## config.mk

```make
export PLATFORM = asap7
export DESIGN_NAME = updown_counter_n
export DESIGN_NICKNAME = d
export VERILOG_FILES = /design/src/rtl/updown_counter_n_pkg.sv /design/src/rtl/count_step.sv /design/src/rtl/updown_counter_n.sv
export SDC_FILE = /design/constraint.sdc
export NUM_CORES = 1
export LEC_CHECK = 0
export BUFFER_PORTS_ARGS = -buffer_cell BUFx3_ASAP7_75t_R
export CORE_AREA = 0.5 0.5 4.6 4.8
export CORNER = TC
export CTS_BUF_LIST = BUFx16f_ASAP7_75t_R
export DETAILED_ROUTE_END_ITERATION = 12
export DIE_AREA = 0 0 5.1 5.3
export GPL_TIMING_DRIVEN = 0
export SETUP_SLACK_MARGIN = 50.0
export SLEW_MARGIN = 40
export SYNTH_ARGS = -nofsm -noshare
export SYNTH_HDL_FRONTEND = slang
export SYNTH_SLANG_ARGS = --single-unit
```

## constraint.sdc

```tcl
# times in ps, capacitances in fF
create_clock -name clk -period 380 [get_ports clk]
set_input_delay 19 -clock clk [delete_from_list [all_inputs] [get_ports clk]]
set_output_delay 19 -clock clk [all_outputs]
set_load 1 [all_outputs]
```

## src/rtl/updown_counter_n_pkg.sv

```systemverilog
// Shared definitions for the updown_counter_n block.
//   DIR_UP / DIR_DN      : encodings of the 'up' direction input
//   MODE_WRAP / MODE_SAT : values of the SATURATE parameter
//   step_op_e            : operation selected by the next-value generator
package updown_counter_n_pkg;

  localparam logic        DIR_UP    = 1'b1;
  localparam logic        DIR_DN    = 1'b0;
  localparam int unsigned MODE_WRAP = 0;
  localparam int unsigned MODE_SAT  = 1;

  typedef enum logic [1:0] {
    StepHold,
    StepLoad,
    StepInc,
    StepDec
  } step_op_e;

endpackage

```

## src/rtl/count_step.sv

```systemverilog
// Combinational next-value and wrap-flag generator for updown_counter_n.
//   q         in   WIDTH  current count
//   up        in   1      direction (DIR_UP / DIR_DN)
//   adv       in   1      advance qualifier (en & cin)
//   load      in   1      parallel load request, overrides adv
//   d         in   WIDTH  load value, clamped to MODULUS-1
//   q_next    out  WIDTH  value to register on the next edge
//   wrap_next out  1      high when this step rolls over (wrap mode only)
module count_step
  import updown_counter_n_pkg::*;
#(
  parameter int unsigned WIDTH    = 4,
  parameter int unsigned MODULUS  = 16,
  parameter int unsigned SATURATE = 0
) (
  input  logic [WIDTH-1:0] q,
  input  logic             up,
  input  logic             adv,
  input  logic             load,
  input  logic [WIDTH-1:0] d,
  output logic [WIDTH-1:0] q_next,
  output logic             wrap_next
);

  // One extra bit so the clamp compare and +1 never overflow, even when
  // MODULUS == 2**WIDTH.
  localparam logic [WIDTH:0] MaxVal = (WIDTH + 1)'(MODULUS - 1);
  localparam bit             Holds  = (SATURATE == MODE_SAT);
  localparam bit             Wraps  = (SATURATE == MODE_WRAP);

  step_op_e       op;
  logic [WIDTH:0] q_ext;
  logic [WIDTH:0] d_ext;
  logic [WIDTH:0] nxt_ext;

  always_comb begin
    if (load) begin
      op = StepLoad;
    end else if (adv) begin
      op = (up == DIR_DN) ? StepDec : StepInc;
    end else begin
      op = StepHold;
    end
  end

  always_comb begin
    q_ext     = {1'b0, q};
    d_ext     = {1'b0, d};
    nxt_ext   = q_ext;
    wrap_next = 1'b0;
    unique case (op)
      StepLoad: begin
        nxt_ext = (d_ext > MaxVal) ? MaxVal : d_ext;
      end
      StepInc: begin
        if (q_ext == MaxVal) begin
          nxt_ext   = Holds ? q_ext : '0;
          wrap_next = Wraps;
        end else begin
          nxt_ext = q_ext + 1'b1;
        end
      end
      StepDec: begin
        if (q_ext == '0) begin
          nxt_ext   = Holds ? q_ext : MaxVal;
          wrap_next = Wraps;
        end else begin
          nxt_ext = q_ext - 1'b1;
        end
      end
      default: begin
        nxt_ext = q_ext;
      end
    endcase
    q_next = WIDTH'(nxt_ext);
  end

endmodule

```

## src/rtl/updown_counter_n.sv

```systemverilog
// Cascadable synchronous up/down counter with modulus, load and wrap/saturate.
//   clk   in   1      clock, rising edge
//   clr   in   1      asynchronous active-high reset
//   en    in   1      count enable
//   cin   in   1      cascade carry in (tie 1 when unchained)
//   up    in   1      direction: 1 = up, 0 = down
//   load  in   1      synchronous parallel load (beats counting)
//   d     in   WIDTH  load value
//   q     out  WIDTH  current count
//   tc    out  1      terminal count for the current direction (combinational)
//   cout  out  1      tc & en & cin, feeds the next stage's cin
//   wrap  out  1      registered one-cycle pulse after a rollover edge
module updown_counter_n
  import updown_counter_n_pkg::*;
#(
  parameter int unsigned WIDTH    = 4,
  parameter int unsigned MODULUS  = 16,
  parameter int unsigned SATURATE = 0
) (
  input  logic             clk,
  input  logic             clr,
  input  logic             en,
  input  logic             cin,
  input  logic             up,
  input  logic             load,
  input  logic [WIDTH-1:0] d,
  output logic [WIDTH-1:0] q,
  output logic             tc,
  output logic             cout,
  output logic             wrap
);

  localparam logic [WIDTH-1:0] MaxQ = WIDTH'(MODULUS - 1);

  logic [WIDTH-1:0] count_q;
  logic [WIDTH-1:0] count_d;
  logic             wrap_q;
  logic             wrap_d;
  logic             adv;

  assign adv = en & cin;

  count_step #(
    .WIDTH   (WIDTH),
    .MODULUS (MODULUS),
    .SATURATE(SATURATE)
  ) u_count_step (
    .q        (count_q),
    .up       (up),
    .adv      (adv),
    .load     (load),
    .d        (d),
    .q_next   (count_d),
    .wrap_next(wrap_d)
  );

  always_ff @(posedge clk or posedge clr) begin
    if (clr) begin
      count_q <= '0;
      wrap_q  <= 1'b0;
    end else begin
      count_q <= count_d;
      wrap_q  <= wrap_d;
    end
  end

  assign q    = count_q;
  assign wrap = wrap_q;
  // Terminal count follows 'up' immediately so a direction change is seen
  // by the cascade in the same cycle.
  assign tc   = (up == DIR_UP) ? (count_q == MaxQ) : (count_q == '0);
  assign cout = tc & en & cin;

endmodule

```

==> results of run 1 <==
## metal layers
layer,share of wire [%],vias to the layer above,track usage [%]
M2,36,235,11.9
M3,48,24,10.2
M1,-,199,-
M5,9.8,0,5.66
M7,0,-,0
M4,4.9,14,2.30
M6,0,0,0
## cell type report
cell class                      instances  area, sq um
Fill cell                             108         7.14
Multi-Input combinational cell         32         3.25
Sequential cell                         5         1.90
Timing Repair Buffer                   16         1.39
Tie cell                                5        0.219
Clock buffer                            3        0.962
Inverter                                9        0.408
Buffer                                  2        0.219
Tap cell                               30        0.875
Clock inverter                          1       0.0437
## cells in the final DEF, fill, tap and decap left out
master        n
AO32x1        1
XNOR2x2       4
DFFASRHQNx1   5
OR3x1         5
AND3x2        1
OA211x2       1
BUFx3        15
AND3x1        3
NOR2x1        1
NAND2x1       3
BUFx6f        1
AO21x1        5
TIEHIx1       5
OAI21x1       3
AND2x2        2
OR2x2         3
BUFx2         2
INVx1         9
INVx2         1
BUFx16f       3
## final timing paths
path / cells past startpoint / endpoint
worst max-delay path: 7 / cout
worst min-delay path: 3 / q[2]
worst max register to register: 5 / q[3]
worst min register to register: 2 / q[2]
max in group asynchronous: 3 / q[0]
min in group asynchronous: 3 / wrap
## power breakdown
group / leakage, nW / internal (mW) / switching [mW]
logic: 5.31 / 0.0122 / 0.00825
registers: 0.843 / 0.0141 / 0.00265
clock network: 1.56 / 0.0548 / 0.0115
## Yosys cell counts (all sizes together)
master	instances	area share [%]
INV	9	7.0
AO21	5	7.5
DFFASRHQN	5	33
OR3	5	7.5
AND3	4	6.3
XNOR2	4	11
NAND2	3	4.5
OAI21	3	6.0
OR2	3	4.5
AND2	2	3.0
BUF	2	3.8
AO32	1	2.0
NOR2	1	1.5
OA211	1	2.0
TIEHI	1	0.75
## cells by family (layout without fill, tap and decap cells)
logic type,after synthesis,count (layout),share of synthesized area (%)
other,1,5,0.752
buffers and inverters,11,31,10.8
DFF,5,5,32.6
AOI/OAI and AO/OA,10,10,17.5
xor gates and xnor gates,4,4,11.0
and+or+nand+nor,18,18,27.3
## sequential cells by signal, indices dropped and copies added (netlist names)
name and cells:
wrap 1, q 4
## critical path, delay by kind of cell, from the launching register on
kind,cells,cell delay [ps]
simple gates,4,122
flops,1,76
buf+inv,3,41
## through the flow
step / setup slack (ps) / cell area (sq um) / power (mW) / util, % / hold slack, ps
after floorplan: 146 / 5.99 / 0.0307 / - / 8.51
after global placement: 123 / 8.18 / 0.0371 / 49.9 / 26.0
after detailed placement: 122 / 8.18 / 0.0372 / 49.9 / 26.6
after CTS: 85.3 / 9.26 / 0.104 / 56.4 / 3.86
after global routing: 77.3 / 9.26 / 0.106 / 56.4 / 4.74
final: 86.5 / 9.26 / 0.103 / 56.4 / 3.91
==> summary.md, run 1 <==
| Metric | Value |
|---|---|
| Status | `finished, final reports clean` |
| Share of cells above drive strength 1 | `45.2%` |
| CP max-delay cell | `DFFASRHQNx1` |
| Slew Limit Headroom | `82.1%` |
| Data required time of the critical path | `361 ps` |
| H-tree Lvls | `1` |
| Worst min path class | `in -> reg` |
| I/O pins | `17` |
| Vias in the first global route | `470` |
| Drt total wl | `102 um` |
| Syn_area_per_cell | `0.119 sq um` |
| Final non-filler cell total | `103` |
| Placed cells | `98` |
| Max cap viols | `0` |
| Hold path start | `d[2]` |
| Pin count of the biggest net entering global routing | `8` |
| Vias | `472` |
| Reg2reg start | `q[1]` |
| M3 routed WL | `49 um` |
| CTS tree | `done` |
| Die boundary width | `5.10 um` |
| Worst skew pair latency | `34 ps` |
| Post-CTS resize count | `0` |
| CP Launch Point | `q[1]` |
| All-layer global routing usage | `6.01%` |
| Hold-fix buffers, CTS | `1` |
| Leakage | `7.71 nW` |
| Nets@finish | `84` |
| Post-synth cell types | `18` |
| Fin crit share | `77.2%` |
| Initial Util | `35.5%` |
| M4 WL | `5 um` |
| Port bufs | `15` |
| Starting DRT DRC Count | `0` |
| Total CTS buffers | `3` |
| WS Path Type | `reg -> out` |
| Tmin final | `293 ps` |
| Seq cells post-synth | `5` |
| CP max FO | `6` |
| Crit path cell chain | `OR3x1 > OR3x1 > INVx1 > OR2x2 > BUFx6f > AND3x2 > BUFx3` |
| Detailed placer's ending HPWL | `85.1 um` |
| Mapped Cells | `49` |
| First-pass GRT wire length | `182 um` |
| Core Region | `16.4 sq um` |
| Total die area | `27.0 sq um` |
| Synth Warn # | `1` |
| Crit. End Element | `output pin` |
| Routed M2 length | `37 um` |
| DR vias/cell | `4.58` |
| Worst Tran Pin Value | `57.3 ps` |
| Rows | `15` |
| Clk buf depth | `2` |
| Worst reg2reg setup slack | `142 ps` |
| Reg clk slew, reported paths | `7 ps` |
| CP dominant cell by count | `OR3x1` |
| Drc violations | `0` |
| Startpoint Class | `flop` |
| Die H | `5.30 um` |
| Clock sinks | `5` |
| Post-synthesis sequential area ratio | `32.6%` |
| Antenna Nets Post-Route | `0` |
| Clock skew | `0.956 ps` |
| Fmax | `3.41 GHz` |
| Setup TNS | `0 ps` |
| Mapped Area | `5.82 sq um` |
| TritonRoute pass-1 iters | `1` |
| CTS root buf | `BUFx16f` |
| Max-slew violations | `0` |
| GPL Wtd Cong | `0.481` |
| Total setup buffers inserted after CTS | `0` |
| Synthesis-to-finish area growth | `59.2%` |
| CP max stage delay | `76 ps` |
| ANT cells | `0` |
| Routed len/inst | `0.990 um` |
| Pwr/cell area | `11200 nW/um^2` |
| Peak VDD IR | `3.31 mV` |
| Fin. Hold Viols | `0` |
| Grt total ovfl | `0` |
| Final setup fails | `0` |
| Arr. time, crit path | `275 ps` |
| RSZ-0062 raised after global routing | `false` |
No activity file was read; power rests on OpenSTA's default activity.
==> run 2, diff against run 1 <==
- clock period: 380 -> 260 ps (I/O delays scaled with it)
==> run 2 against run 1 <==
The run now ends with setup timing unresolved. Combinational power rose by 86%. Largest power group unchanged. Setup slack worse by 91 ps. Clock skew fell by 0.16 ps. Sequential cell count did not move. Die area is the same. Non-clock buffer count grew 10. Clock-buffer cell count unchanged. Core utilization up 5.4 points. Hold slack lost 2.5 ps. Critical endpoint unchanged. Sequential share of layout area shrank 1.8 points. Via count rose by 16%. Cell count is 9.7% higher.
==> summary.md, run 2 (synthesis gave the netlist of run 1 again) <==
| Metric | Value |
|---|---|
| Worst reg2reg setup slack | `31 ps (-111 ps)` |
| M4 WL | `12 um (+140%)` |
| Pwr/cell area | `15500 nW/um^2 (+39%)` |
| Hold endpoint | `q[2]` |
| H-tree Lvls | `1 (unchanged)` |
| Initial Util | `35.5% (unchanged)` |
| Vias | `547 (+16%)` |
| GPL Wtd Cong | `0.486 (+0.98%)` |
| Routed M2 length | `38 um (+2.7%)` |
| Clk buf depth | `2 (unchanged)` |
| RSZ-0062 raised after global routing | `true` |
| I/O pins | `17 (unchanged)` |
| Status | `finished with violations` |
| Commonest non-fill, non-tap cell in the layout | `BUFx3` |
| Routed len/inst | `1.04 um (+4.6%)` |
| Crit. End Element | `output pin` |
| Clock sinks | `5 (unchanged)` |
| Leakage | `8.91 nW (+16%)` |
| Share of cells above drive strength 1 | `54.2% (+9.0 points)` |
| Max cap viols | `0 (unchanged)` |
| Die H | `5.30 um (unchanged)` |
| Grt total ovfl | `0 (unchanged)` |
| Crit path cell chain | `OR3x1 > OR3x1 > INVx1 > OR2x2 > BUFx6f > AND3x2 > BUFx3` |
| Peak VDD IR | `5.57 mV (+68%)` |
| Most frequent cells in the layout | `BUFx3 (23), INVx1 (7)` |
| Max-slew violations | `0 (unchanged)` |
| Worst skew pair latency | `34 ps (about the same)` |
| CP max-delay cell | `DFFASRHQNx1` |
| Vias in the first global route | `501 (+6.6%)` |
| Nets@finish | `94 (+12%)` |
| Fin. Hold Viols | `0 (unchanged)` |
| Total CTS buffers | `3 (unchanged)` |
| CP dominant cell by count | `OR3x1` |
| Slew Limit Headroom | `83.4% (+1.3 points)` |
| ANT cells | `0 (unchanged)` |
| Reg-to-reg endpoint | `wrap` |
| Antenna Nets Post-Route | `0 (unchanged)` |
| Final Worst Setup Slack | `-4.91 ps (-91.4 ps)` |
| Detailed placer's ending HPWL | `86 um (+1.1%)` |
| Data required time of the critical path | `247 ps (-114 ps)` |
| Die boundary width | `5.10 um (unchanged)` |
| Placed cells | `98 (unchanged)` |
| All-layer global routing usage | `6.38% (+0.36 points)` |
| Depth of the worst register-to-register path | `7 (+2)` |
| CP max FO | `3 (-3)` |
| Startpoint Class | `flop` |
| Core Region | `16.4 sq um (unchanged)` |
| Hold Crit Depth | `2 (-1)` |
| DR vias/cell | `4.84 (+5.6%)` |
| Arr. time, crit path | `252 ps (-23 ps)` |
| CTS tree | `done` |
| Worst Tran Pin Value | `53.0 ps (-4.30 ps)` |
| Tmin final | `265 ps` |
| Final non-filler cell total | `113 (+9.7%)` |
| Layout Utilization | `61.9% (+5.4 points)` |
| CP max stage delay | `64 ps (-12 ps)` |
| Pin count of the biggest net entering global routing | `8 (unchanged)` |
| First-pass GRT wire length | `201 um (+10%)` |
| WS Path Type | `reg -> out` |
| Reg2reg start | `q[2]` |
| TritonRoute pass-1 iters | `1 (unchanged)` |
| Synthesis-to-finish area growth | `74.4%` |
| Starting DRT DRC Count | `0 (unchanged)` |
| Fmax | `3.77 GHz` |
| Final setup fails | `1 (+1)` |
| Worst min path class | `in -> reg` |
| Port bufs | `15 (unchanged)` |
| Total die area | `27.0 sq um (unchanged)` |
| Crit path max-delay family | `simple AND/OR/NAND/NOR gates` |
| Reg clk slew, reported paths | `7 ps (about the same)` |
| Hold path start | `load` |
| Clock skew | `0.800 ps (-0.156 ps)` |
| Crit path buf inv count | `3 (unchanged)` |
| Drc violations | `0 (unchanged)` |
| Max reg flops | `4 (unchanged)` |
| CTS root buf | `BUFx16f` |
| Rows | `15 (unchanged)` |
| M3 routed WL | `61 um (+24%)` |
| Drt total wl | `117 um (+15%)` |
| Violated checks | `setup timing` |
| Fin crit share | `102%` |
## run 2: area by class of cell
type | count | area (sq um)
clock buffers | 3 | 0.962
inverters | 9 | 0.452
tie cells | 5 | 0.219
fillers | 107 | 6.25
flip-flops and latches | 5 | 1.90
plain buffers | 2 | 0.219
multi-input cells | 32 | 3.25
clock inverters | 1 | 0.0437
repair buffers | 26 | 2.23
well taps | 30 | 0.875
## run 2: what timing repair did
action,4_1_cts,5_1_grt
pin swaps,4,3
gates resized for setup,2,1
setup endpoints to repair,4,5
hold endpoints to repair,6,1
hold buffers,2,1
setup buffers,5,3
## run 2: worst register-to-register path: cells and delay by family (launching register included)
kind / cells / stage delay (ps)
AND/OR/NAND/NOR: 4 / 106
flip-flops: 1 / 64
buffers and inverters: 3 / 40
## run 2: power breakdown
| part | switching (mW) | total [mW] | leakage, nW | internal (mW) |
|---|---|---|---|---|
| logic | 0.0151 | 0.0380 | 6.51 | 0.0229 |
| registers | 0.00285 | 0.0235 | 0.843 | 0.0206 |
| clock network | 0.0161 | 0.0961 | 1.56 | 0.0800 |
## run 2: how the worst max path moves through the flow
stage | cells past startpoint | startpoint | slack [ps] | to
2_1_floorplan | 6 | q[1] | 32 | cout
3_3_place_gp | 7 | q[1] | 9 | cout
3_5_place_dp | 7 | q[1] | 9 | cout
4_1_cts | 7 | q[2] | -3 | cout
5_1_grt | 7 | q[2] | -12 | cout
6_report | 7 | q[2] | -5 | cout
## run 2: per-layer routing
layer | vias up | track usage [%] | share of wire [%]
M7 | - | 0 | 0
M6 | 0 | 0 | 0
M5 | 0 | 3.00 | 3.4
M4 | 10 | 2.83 | 10
M3 | 37 | 12.5 | 52
M2 | 281 | 13.0 | 32
M1 | 219 | - | -
## run 2: through the flow
stage	TNS [ps]	cell area (sq um)	hold slack [ps]	power [mW]	setup WS, ps
4_1_cts	-3.44	9.80	0.0485	0.155	-3.44
5_1_grt	-14.9	10.1	2.89	0.161	-12.1
3_3_place_gp	0	8.18	20.2	0.0543	9.25
6_report	-4.91	10.1	1.39	0.158	-4.91
2_1_floorplan	0	5.99	2.51	0.0448	32.3
3_5_place_dp	0	8.18	20.6	0.0544	8.79
